<file path="src/rtl/mem_port_arbiter.sv">
// mem_port_arbiter: round-robin sharing of the external memory port between icache (ID 0) and dcache (ID 1), with multi-beat write sequencing and tag-based response steering.
// Optional per-requester grant counters are enabled with `define MEM_PORT_ARB_STATS_EN.
module mem_port_arbiter #(
  parameter int ADDR_BITS = 28,
  parameter int DATA_BITS = 128,
  parameter int TAG_BITS  = 5,
  parameter int WR_BEATS  = 1
) (
  input  logic                   clk,
  input  logic                   reset,
  input  logic                   ic_req_valid,
  output logic                   ic_req_ready,
  input  logic                   ic_req_rw,
  input  logic [ADDR_BITS-1:0]   ic_req_addr,
  input  logic [TAG_BITS-2:0]    ic_req_tag,
  input  logic                   ic_req_data_valid,
  output logic                   ic_req_data_ready,
  input  logic [DATA_BITS-1:0]   ic_req_data_bits,
  input  logic [DATA_BITS/8-1:0] ic_req_data_mask,
  output logic                   ic_resp_valid,
  output logic [TAG_BITS-2:0]    ic_resp_tag,
  output logic [DATA_BITS-1:0]   ic_resp_data,
  input  logic                   dc_req_valid,
  output logic                   dc_req_ready,
  input  logic                   dc_req_rw,
  input  logic [ADDR_BITS-1:0]   dc_req_addr,
  input  logic [TAG_BITS-2:0]    dc_req_tag,
  input  logic                   dc_req_data_valid,
  output logic                   dc_req_data_ready,
  input  logic [DATA_BITS-1:0]   dc_req_data_bits,
  input  logic [DATA_BITS/8-1:0] dc_req_data_mask,
  output logic                   dc_resp_valid,
  output logic [TAG_BITS-2:0]    dc_resp_tag,
  output logic [DATA_BITS-1:0]   dc_resp_data,
  output logic                   mem_req_valid,
  input  logic                   mem_req_ready,
  output logic                   mem_req_rw,
  output logic [ADDR_BITS-1:0]   mem_req_addr,
  output logic [TAG_BITS-1:0]    mem_req_tag,
  output logic                   mem_req_data_valid,
  input  logic                   mem_req_data_ready,
  output logic [DATA_BITS-1:0]   mem_req_data_bits,
  output logic [DATA_BITS/8-1:0] mem_req_data_mask,
  input  logic                   mem_resp_valid,
  input  logic [TAG_BITS-1:0]    mem_resp_tag,
  input  logic [DATA_BITS-1:0]   mem_resp_data,
  output logic [31:0]            ic_grant_cnt,
  output logic [31:0]            dc_grant_cnt
);
  typedef enum logic [1:0] {IDLE, REQ, WDATA} state_t;
  state_t     state;
  logic       gnt, prio;
  logic [3:0] beat;
  logic       req_hs, data_hs;
  assign mem_req_valid      = state == REQ;
  assign mem_req_rw         = gnt ? dc_req_rw : ic_req_rw;
  assign mem_req_addr       = gnt ? dc_req_addr : ic_req_addr;
  assign mem_req_tag        = {gnt, gnt ? dc_req_tag : ic_req_tag};
  assign mem_req_data_valid = state == WDATA && (gnt ? dc_req_data_valid : ic_req_data_valid);
  assign mem_req_data_bits  = gnt ? dc_req_data_bits : ic_req_data_bits;
  assign mem_req_data_mask  = gnt ? dc_req_data_mask : ic_req_data_mask;
  assign ic_req_ready       = mem_req_valid && !gnt && mem_req_ready;
  assign dc_req_ready       = mem_req_valid && gnt && mem_req_ready;
  assign ic_req_data_ready  = state == WDATA && !gnt && mem_req_data_ready;
  assign dc_req_data_ready  = state == WDATA && gnt && mem_req_data_ready;
  assign req_hs             = mem_req_valid && mem_req_ready;
  assign data_hs            = mem_req_data_valid && mem_req_data_ready;
  // responses are steered purely by the tag's top bit, regardless of FSM state
  assign ic_resp_valid = mem_resp_valid && !mem_resp_tag[TAG_BITS-1];
  assign dc_resp_valid = mem_resp_valid && mem_resp_tag[TAG_BITS-1];
  assign ic_resp_tag   = mem_resp_tag[TAG_BITS-2:0];
  assign dc_resp_tag   = mem_resp_tag[TAG_BITS-2:0];
  assign ic_resp_data  = mem_resp_data;
  assign dc_resp_data  = mem_resp_data;
  always_ff @(posedge clk) begin
    if (!reset) begin
      state <= IDLE;
      gnt   <= 1'b0;
      prio  <= 1'b1;
      beat  <= 4'd0;
    end else begin
      case (state)
        IDLE: if (ic_req_valid || dc_req_valid) begin
          gnt   <= (ic_req_valid && dc_req_valid) ? prio : dc_req_valid;
          state <= REQ;
        end
        REQ: if (req_hs) begin
          if (mem_req_rw) begin
            state <= WDATA;
            beat  <= 4'd0;
          end else begin
            state <= IDLE;
            prio  <= ~gnt;
          end
        end
        WDATA: if (data_hs) begin
          beat <= beat + 4'd1;
          if (beat == 4'(WR_BEATS-1)) begin
            state <= IDLE;
            prio  <= ~gnt;
          end
        end
        default: state <= IDLE;
      endcase
    end
  end
`ifdef MEM_PORT_ARB_STATS_EN
  always_ff @(posedge clk) begin
    if (!reset) begin
      ic_grant_cnt <= 32'd0;
      dc_grant_cnt <= 32'd0;
    end else begin
      if (req_hs && !gnt) ic_grant_cnt <= ic_grant_cnt + 32'd1;
      if (req_hs && gnt) dc_grant_cnt <= dc_grant_cnt + 32'd1;
    end
  end
`else
  assign ic_grant_cnt = 32'd0;
  assign dc_grant_cnt = 32'd0;
`endif
endmodule

</file>
<file path="config.mk">
export PLATFORM = asap7
export DESIGN_NAME = mem_port_arbiter
export DESIGN_NICKNAME = d
export VERILOG_FILES = /design/src/rtl/mem_port_arbiter.sv
export SDC_FILE = /design/constraint.sdc
export NUM_CORES = 1
export LEC_CHECK = 0
export BUFFER_PORTS_ARGS = -buffer_cell BUFx4_ASAP7_75t_R
export CAP_MARGIN = 40
export CORE_AREA = 3 3 31.6 31.8
export CORNER = TC
export DETAILED_ROUTE_END_ITERATION = 6
export DIE_AREA = 0 0 34.6 34.8
export GPL_ROUTABILITY_DRIVEN = 0
export GPL_TIMING_DRIVEN = 1
export PLACE_DENSITY = 0.32
export SLEW_MARGIN = 15
export SYNTH_ARGS = -nofsm -noshare
export SYNTH_HDL_FRONTEND = slang
export SYNTH_SLANG_ARGS = --single-unit
</file>
<file path="constraint.sdc">
# times in ps, capacitances in fF
create_clock -name clk -period 340 [get_ports clk]
set_input_delay 34 -clock clk [delete_from_list [all_inputs] [get_ports clk]]
set_output_delay 34 -clock clk [all_outputs]
set_load 5 [all_outputs]
</file>
==> results.sh, run 1 <==
export IMPL_leakagePower_uw=0.106
export IMPL_cp_required_ps=306
export IMPL_clock_tree_root_cell="BUFx8"
export IMPL_skew_ps=0.892
export IMPL_synth_seq_cells=8
export IMPL_rows=105
export IMPL_internal_power_uw=373
export IMPL_syn2layout_area_growth_pct=66.1
export IMPL_antenna_left=0
export IMPL_crit_fanout=37
export IMPL_critPathCaptureType="output port"
export IMPL_worst_pin_slew_ps=68.4
export IMPL_ys_warn_count=1
export IMPL_ys_types=26
export IMPL_place_area_um2=107
export IMPL_finalCritPeriodShare=0.945
export IMPL_fin_nets=1554
export IMPL_placed_cells_incl_taps=1312
export IMPL_total_power_uw=672
export IMPL_power_density_nw_per_um2=6180
export IMPL_routed_via_density=5.89
export IMPL_clk_path_buf_depth=2
export IMPL_grt_max_degree=40
export IMPL_post_layout_nonfiller_instances=1320
export IMPL_cts_max_level=1
export IMPL_period_needed_ps=321
export IMPL_final_cell_mix="549 x BUFx4, 186 x AND2x2, 179 x AO21x1"
export IMPL_p_sw_frac=0.444
export IMPL_grt_pass1_wl_mm=8.77
export IMPL_synth_seq_area_share=0.0357
export IMPL_avgSynthCellArea_um2=0.0830
export IMPL_combPwrFrac=0.887
export IMPL_cts_made_buffers=3
export IMPL_whs_ps=24.5
export IMPL_hold_viol=0
export IMPL_hold_path_class="input pin to flop"
export IMPL_port_buffers=549
export IMPL_start_kind="flop"
export IMPL_syn_area_um2=65.4
export IMPL_wire_per_inst_um=5.54
export IMPL_initial_core_util=0.0808
export IMPL_setup_viol=0
export IMPL_grtUsageTotal=0.0682
export IMPL_wl_mm=7.32
export IMPL_p_sw_uw=299
export IMPL_final_common_cell="BUFx4"
export IMPL_drive_above_1_share=0.736
export IMPL_timing_rr_start="gnt$_SDFFE_PN0P_"
export IMPL_pin_count=1010
export IMPL_first_iter_violations=59
export IMPL_dpl_hpwl_mm=6.93
export IMPL_crit_arrival_ps=287
export IMPL_die_h_um=34.8
export IMPL_drcViolationCount=0
export IMPL_max_slew_margin=0.786
export IMPL_fin_area_um2=109
export IMPL_syn_inst=788
export IMPL_coreArea_um2=810
export IMPL_overflow=0
export IMPL_fmax_mhz=3110
export IMPL_outcome="complete, no violations"
export IMPL_drv_cap=0
export IMPL_clock_latency_ps=42
export IMPL_cts_tree="built"
export IMPL_clkPwrFrac=0.065
export IMPL_clk_pin_slew_worst_paths_ps=10
export IMPL_finalSetupTns_ps=0
export IMPL_startpoint="gnt$_SDFFE_PN0P_"
export IMPL_p_seq_frac=0.047
export IMPL_vdd_drop_max_uv=1000
export IMPL_first_pass_iters=4
export IMPL_fp_dieW_um=34.6
export IMPL_min_from="reset"
export IMPL_die_area_um2=1200
export IMPL_clock_sinks=8
export IMPL_rsz0062_at_grt="no"
export IMPL_slew_violations=0
export IMPL_grt_pass1_vias=7654
export IMPL_num_antenna_cells=0
export IMPL_critPathKind="flop to output port"
export IMPL_via_count=7780
-- per-layer routing --
| metal | vias up | global-route usage | wire, um |
|---|---|---|---|
| M5 | 145 | 0.0930 | 1730 |
| M3 | 869 | 0.0836 | 1990 |
| M7 | - | 0 | 0 |
| M6 | 4 | 0.0139 | 154 |
| M1 | 2662 | - | - |
| M4 | 700 | 0.0990 | 1970 |
| M2 | 3400 | 0.0733 | 1470 |
-- timing repair --
item                                    in CTS  in global routing
hold buffers                                 0                  0
setup buffers                                1                  2
endpoints found under the setup margin     110                 31
gates cloned                                 0                  1
resized for setup                            2                  7
-- stage by stage --
step	worst slack (ps)	util
after floorplan	92.4	-
after global placement	27.5	0.132
after detailed placement	31.8	0.132
after CTS	12.3	0.133
after global routing	4.53	0.134
final	18.6	0.134
-- final timing paths --
| check | to | slack [ps] | cells past startpoint |
|---|---|---|---|
| setup / recovery | mem_req_data_bits[6] | 19 | 5 |
| hold / removal | state[0]$_SDFFE_PN0P_ | 24 | 2 |
| setup reg to reg | beat[3]$_SDFFE_PN0P_ | 55 | 6 |
| hold reg to reg | beat[2]$_SDFFE_PN0P_ | 71 | 2 |
-- registers in the layout, summed over array words and instances (netlist names) --
signal / count
beat: 4
gnt: 1
prio: 1
state: 2
-- synthesized netlist by cell type, drive strengths merged --
cell      n  area share
OR4       2      0.0033
XNOR2     1      0.0025
NAND2     4      0.0062
AND4      3      0.0049
XOR2      1      0.0025
AND2    188        0.25
AO21    179        0.24
INV      10      0.0074
DFFHQN    8       0.036
AOI21     2      0.0036
TIELO     1     0.00067
AND3      5      0.0071
NOR2      6      0.0080
BUF     370        0.41
OR3       4      0.0056
OA21      3      0.0047
OR5       1      0.0018
-- power by group through the flow --
stage                     Sequential, uW  Combinational (uW)  Clock [uW]
after CTS                           32.0                 600        44.7
after global placement              33.5                 599           0
final                               31.9                 596        43.8
after floorplan                     31.5                 466           0
after global routing                32.0                 623        45.9
after detailed placement            33.5                 598           0
-- critical path, cell delays in order, from the launching register on --
cell	delay [ps]
DFFHQNx3	82
BUFx12f	28
BUFx6f	29
AND2x2	34
AO21x1	22
BUFx4	31
-- kinds of logic after synthesis --
kind of cell / after synthesis / synth area share
buf+inv: 380 / 0.421
compound gates: 184 / 0.248
xor+xnor: 2 / 0.00490
flops: 8 / 0.0357
other cells: 1 / 0.000669
simple gates: 213 / 0.290
-- final cells by class --
type | count | area (um2)
tie | 64 | 2.80
sequential | 8 | 2.36
timing repair buffer | 571 | 59.1
fill | 3434 | 701
inverter | 10 | 0.583
tap | 263 | 7.67
multi-input combinational | 399 | 35.5
clock buffer | 4 | 0.598
timing repair inverter | 1 | 0.0875
Note: power is estimated with default switching activity, not from simulation.
==> run 2: changes to the inputs <==
Settings changed: CELL_PAD_IN_SITES_DETAIL_PLACEMENT set to 0, CELL_PAD_IN_SITES_GLOBAL_PLACEMENT set to 2, CORE_AREA 3 3 31.6 31.8 to 3 3 31.1 31.3, DIE_AREA 0 0 34.6 34.8 to 0 0 34.1 34.3, PLACE_DENSITY 0.32 to 0.66.
==> run 2 against run 1 <==
  * The flow now finishes with violations (negative setup slack)
  * Clock power barely moved
  * Largest cell class unchanged
  * Die area fell by 2.9%
  * Routed wire length rose by 1.5%
  * Final cell count rose by 0.45%
  * Sequential share of layout area fell by 0.099 points
  * Sequential power fell by 2%
  * Power rose by 5.4%
  * Non-clock buffer count rose by 12
  * Register-to-register slack got worse by 13 ps
  * Core utilization rose by 1.2 points
==> results.sh, run 2 (same netlist as run 1, synthesis figures left out) <==
export IMPL_via_count=7834
export IMPL_port_buffers=549
export IMPL_outcome="finished, violations left"
export IMPL_largest_reg_flops=4
export IMPL_initial_core_util=0.0839
export IMPL_worst_pin_slew_ps=118
export IMPL_first_iter_violations=103
export IMPL_top_register="beat"
export IMPL_critPathKind="flop to output port"
export IMPL_start_kind="flop"
export IMPL_drive_above_1_share=0.739
export IMPL_finalCritPeriodShare=1.01
export IMPL_clk_pin_slew_worst_paths_ps=11
export IMPL_vdd_drop_max_uv=2650
export IMPL_r2r_cells=7
export IMPL_coreArea_um2=779
export IMPL_final_common_cell="BUFx4"
export IMPL_rsz0062_at_grt="yes"
export IMPL_hold_viol=0
export IMPL_grt_max_degree=63
export IMPL_path_delay_family="buffers and inverters"
export IMPL_slew_violations=0
export IMPL_wl_mm=7.43
export IMPL_whs_ps=22.0
export IMPL_routed_via_density=5.91
export IMPL_place_area_um2=107
export IMPL_drcViolationCount=0
export IMPL_rows=103
export IMPL_crit_end="mem_req_addr[12]"
export IMPL_dpl_hpwl_mm=6.91
export IMPL_timing_rr_start="gnt$_SDFFE_PN0P_"
export IMPL_clk_path_buf_depth=2
export IMPL_skew_ps=1.16
export IMPL_dp_slack_ps=41.2
export IMPL_period_needed_ps=344
export IMPL_wire_per_inst_um=5.60
export IMPL_r2r_slack_ps=43
export IMPL_total_power_uw=708
export IMPL_grt_pass1_vias=7640
export IMPL_crit_arrival_ps=310
export IMPL_reg_largest_list="beat: 4 flops, state: 2 flops"
export IMPL_leakagePower_uw=0.116
export IMPL_rr_endpoint="beat[3]$_SDFFE_PN0P_"
export IMPL_critPathCaptureType="output port"
export IMPL_final_util=0.146
export IMPL_wl_m4_mm=2.21
export IMPL_cp_slowest_cell="DFFHQNx3"
export IMPL_fillers=3217
export IMPL_max_slew_margin=0.632
export IMPL_antenna_left=0
export IMPL_final_cell_mix="520 x BUFx4, 179 x AO21x1, 160 x AND2x2"
export IMPL_fin_ws_ps=-3.59
export IMPL_fin_nets=1565
export IMPL_cts_tree="built"
export IMPL_grtUsageTotal=0.0700
export IMPL_wl_m3_mm=1.81
export IMPL_worstPathCellList="BUFx3 -> BUFx6f -> BUFx12f -> AND2x2 -> AO21x1 -> BUFx4"
export IMPL_cts_max_level=1
export IMPL_clock_sinks=8
export IMPL_cp_required_ps=306
export IMPL_cts_made_buffers=3
export IMPL_num_antenna_cells=0
export IMPL_die_area_um2=1170
export IMPL_die_h_um=34.3
export IMPL_wl_m2_mm=1.38
export IMPL_fmax_mhz=2910
export IMPL_grt_pass1_wl_mm=8.75
export IMPL_drv_cap=0
export IMPL_syn2layout_area_growth_pct=74.0
export IMPL_power_density_nw_per_um2=6220
export IMPL_hold_path_class="input pin to flop"
export IMPL_fp_dieW_um=34.1
export IMPL_cp_num_cells=6
export IMPL_first_pass_iters=4
export IMPL_clock_latency_ps=42
export IMPL_critPathMaxStageDelay_ps=69
export IMPL_pin_count=1010
export IMPL_overflow=0
export IMPL_setup_viol=19
export IMPL_failed_checks="negative setup slack"
export IMPL_startpoint="gnt$_SDFFE_PN0P_"
export IMPL_crit_buf_inv=4
export IMPL_crit_fanout=26
export IMPL_fin_area_um2=114
export IMPL_clock_tree_root_cell="BUFx8"
## run 2: cell type report
class | count | area, um2 | area share
Timing Repair Buffer | 583 | 63.0 | 0.553
Tie cell | 64 | 2.80 | 0.0246
Sequential cell | 8 | 2.36 | 0.0207
Multi-Input combinational cell | 399 | 37.0 | 0.325
Tap cell | 258 | 7.52 | 0.0661
Clock buffer | 4 | 0.598 | 0.00525
Inverter | 10 | 0.554 | 0.00487
## run 2: routing by layer
metal / GRT usage / up-vias / share of wire
M1: - / 2684 / -
M2: 0.0690 / 3357 / 0.19
M3: 0.0745 / 883 / 0.24
M4: 0.117 / 776 / 0.30
M5: 0.103 / 122 / 0.25
M6: 0.0126 / 12 / 0.019
M7: 0.000847 / - / 0.0013
## run 2: worst min-delay path by stage
stage,from,to,slack [ps],cells after the start
after global placement,reset,state[0]$_SDFFE_PN0P_,67,2
after detailed placement,reset,state[0]$_SDFFE_PN0P_,68,2
after CTS,reset,state[0]$_SDFFE_PN0P_,21,2
after global routing,reset,state[0]$_SDFFE_PN0P_,24,2
final,reset,state[0]$_SDFFE_PN0P_,22,2
after floorplan,reset,state[0]$_SDFFE_PN0P_,36,1
## run 2: repair_timing
| item | in CTS | in global routing |
|---|---|---|
| hold buffers | 0 | 0 |
| setup buffers | 0 | 8 |
| gates cloned | 0 | 9 |
| resized for setup | 0 | 95 |
| endpoints found under the setup margin | 26 | 83 |
| hold endpoints to repair | 0 | 0 |
| pin swaps | 0 | 27 |
## run 2: worst register-to-register path, stage delays in order (launching register included)
cell	delay (ps)
DFFHQNx3	63
BUFx3	21
BUFx6f	21
AND2x2	52
AOI21x1	15
OR5x1	57
XOR2x2	39
AND2x4	18
## run 2: where the power goes
part / internal [uW] / switching [uW]
Clock: 32.6 / 11.3
Combinational: 337 / 296
Sequential: 29.8 / 1.50
## run 2: stage by stage
step	setup TNS (ps)	cells
after floorplan	0	851
after global placement	0	1305
after detailed placement	0	1305
after CTS	-79.5	1309
after global routing	-69.1	1326
final	-23.7	1326
==> run 3: changes to the inputs <==
Settings changed: SETUP_SLACK_MARGIN set to 5.0.
==> run 3 against run 2 <==
  * The flow now finishes without violations
  * First-iteration DRC count rose by 0.97%
  * Maximum frequency rose by 2.8%
  * Design area rose by 1.6%
  * Hold slack improved by 0.28 ps
  * Die area did not move
  * Largest power group unchanged
==> results.sh, run 3 (same netlist as run 1, synthesis figures left out) <==
export IMPL_clkPwrFrac=0.061
export IMPL_worstPathCellList="BUFx6f -> BUFx16f -> BUFx6f -> BUFx12f -> AND2x2 -> AO21x1 -> BUFx6f"
export IMPL_pin_count=1010
export IMPL_p_sw_frac=0.436
export IMPL_power_density_nw_per_um2=6240
export IMPL_first_iter_violations=104
export IMPL_grt_pass1_vias=7667
export IMPL_num_antenna_cells=0
export IMPL_r2r_slack_ps=63
export IMPL_cts_tree="built"
export IMPL_fin_area_um2=116
export IMPL_cts_max_level=1
export IMPL_ff_latch_area_um2=2.36
export IMPL_final_util=0.148
export IMPL_outcome="complete, no violations"
export IMPL_drive_above_1_share=0.741
export IMPL_worst_pin_slew_ps=140
export IMPL_finalCritPeriodShare=0.983
export IMPL_grt_max_degree=63
export IMPL_grt_pass1_wl_mm=8.77
export IMPL_final_common_cell="BUFx4"
export IMPL_top_register="beat"
export IMPL_syn2layout_area_growth_pct=76.8
export IMPL_first_pass_iters=4
export IMPL_startpoint="gnt$_SDFFE_PN0P_"
export IMPL_r2r_cells=6
export IMPL_max_slew_margin=0.563
export IMPL_hold_path_class="input pin to flop"
export IMPL_internal_power_uw=407
export IMPL_drcViolationCount=0
export IMPL_combPwrFrac=0.894
export IMPL_final_cell_mix="481 x BUFx4, 179 x AO21x1, 159 x AND2x2"
export IMPL_clk_pin_slew_worst_paths_ps=11
export IMPL_vdd_drop_max_uv=2650
export IMPL_cts_made_buffers=3
export IMPL_crit_arrival_ps=300
export IMPL_clk_path_buf_depth=2
export IMPL_ctsHoldBuffers=0
export IMPL_multi_input_area_um2=37.1
export IMPL_drv_cap=0
export IMPL_start_kind="flop"
export IMPL_critPathKind="flop to output port"
export IMPL_port_buffers=549
export IMPL_rows=103
export IMPL_wl_mm=7.46
export IMPL_routed_via_density=5.89
export IMPL_wire_per_inst_um=5.59
export IMPL_post_layout_nonfiller_instances=1334
export IMPL_fmax_mhz=2990
export IMPL_hold_viol=0
export IMPL_crit_end="mem_req_data_bits[110]"
export IMPL_rsz0062_at_grt="yes"
export IMPL_initial_core_util=0.0839
export IMPL_antenna_left=0
export IMPL_largest_reg_flops=4
export IMPL_slew_violations=0
export IMPL_leakagePower_uw=0.119
export IMPL_setup_viol=0
export IMPL_skew_ps=1.16
export IMPL_cp_slowest_cell="DFFHQNx3"
export IMPL_period_needed_ps=334
export IMPL_fin_nets=1573
export IMPL_die_area_um2=1170
export IMPL_critPathCaptureType="output port"
export IMPL_rr_endpoint="beat[3]$_SDFFE_PN0P_"
export IMPL_critPathMaxStageDelay_ps=88
export IMPL_clock_sinks=8
export IMPL_fp_dieW_um=34.1
export IMPL_die_h_um=34.3
export IMPL_p_sw_uw=315
export IMPL_fillers=3241
export IMPL_crit_top_cell="BUFx6f"
export IMPL_finalSetupTns_ps=0
export IMPL_dpl_hpwl_mm=6.91
export IMPL_placed_cells_incl_taps=1305
export IMPL_p_seq_frac=0.045
export IMPL_grtUsageTotal=0.0701
export IMPL_reg_largest_list="beat: 4 flops, state: 2 flops"
export IMPL_overflow=0
export IMPL_timing_rr_start="gnt$_SDFFE_PN0P_"
export IMPL_cp_required_ps=306
export IMPL_place_area_um2=107
export IMPL_clock_tree_root_cell="BUFx8"
export IMPL_clock_latency_ps=42
export IMPL_crit_fanout=8
export IMPL_coreArea_um2=779
export IMPL_via_count=7857
run 3: layout make-up:
type / instances / area share
Clock buffer: 4 / 0.00517
Tie cell: 64 / 0.0242
Multi-Input combinational cell: 399 / 0.321
Inverter: 10 / 0.00504
Timing Repair inverter: 1 / 0.000756
Timing Repair Buffer: 590 / 0.559
Tap cell: 258 / 0.0650
Sequential cell: 8 / 0.0204
run 3: worst min-delay path by stage:
stage,from,cells after the start,to
floorplan,reset,1,state[0]$_SDFFE_PN0P_
global placement,reset,2,state[0]$_SDFFE_PN0P_
detailed placement,reset,2,state[0]$_SDFFE_PN0P_
CTS,reset,2,state[0]$_SDFFE_PN0P_
global route,reset,2,state[0]$_SDFFE_PN0P_
finish,reset,2,state[0]$_SDFFE_PN0P_
run 3: repair_timing:
action	4_1_cts	5_1_grt
pin swaps	0	31
setup buffers	0	17
gates resized for setup	7	154
gates cloned	2	8
hold endpoints to repair	0	0
setup endpoints to repair	45	103
run 3: worst max-delay path: cells and delay by family, from the launching register on:
| family | cells | cell delay, ps |
|---|---|---|
| and+or+nand+nor | 1 | 19 |
| DFF | 1 | 88 |
| buffers and inverters | 5 | 117 |
| AOI/OAI and AO/OA | 1 | 25 |
run 3: power groups by stage:
stage / Sequential (uW) / Combinational, uW / Clock, uW
after floorplan: 31.5 / 466 / 0
after global placement: 32.4 / 600 / 0
after detailed placement: 32.5 / 598 / 0
after CTS: 31.8 / 604 / 44.2
after global routing: 32.4 / 673 / 45.6
final: 32.2 / 646 / 43.9
run 3: metrics by stage:
step	hold WS, ps	setup WS, ps	power [uW]
4_1_cts	21.2	1.31	680
3_5_place_dp	67.7	41.2	631
6_report	22.3	5.64	722
2_1_floorplan	35.9	92.4	498
5_1_grt	23.5	-5.20	751
3_3_place_gp	67.2	40.2	632
run 3: per-layer routing:
| metal | share of wire | wire, um | vias up | global-route usage |
|---|---|---|---|---|
| M1 | - | - | 2700 | - |
| M2 | 0.19 | 1390 | 3380 | 0.0687 |
| M3 | 0.24 | 1820 | 872 | 0.0751 |
| M4 | 0.30 | 2240 | 776 | 0.118 |
| M5 | 0.25 | 1860 | 115 | 0.103 |
| M6 | 0.018 | 138 | 14 | 0.0126 |
| M7 | 0.0013 | 10 | - | 0.000847 |
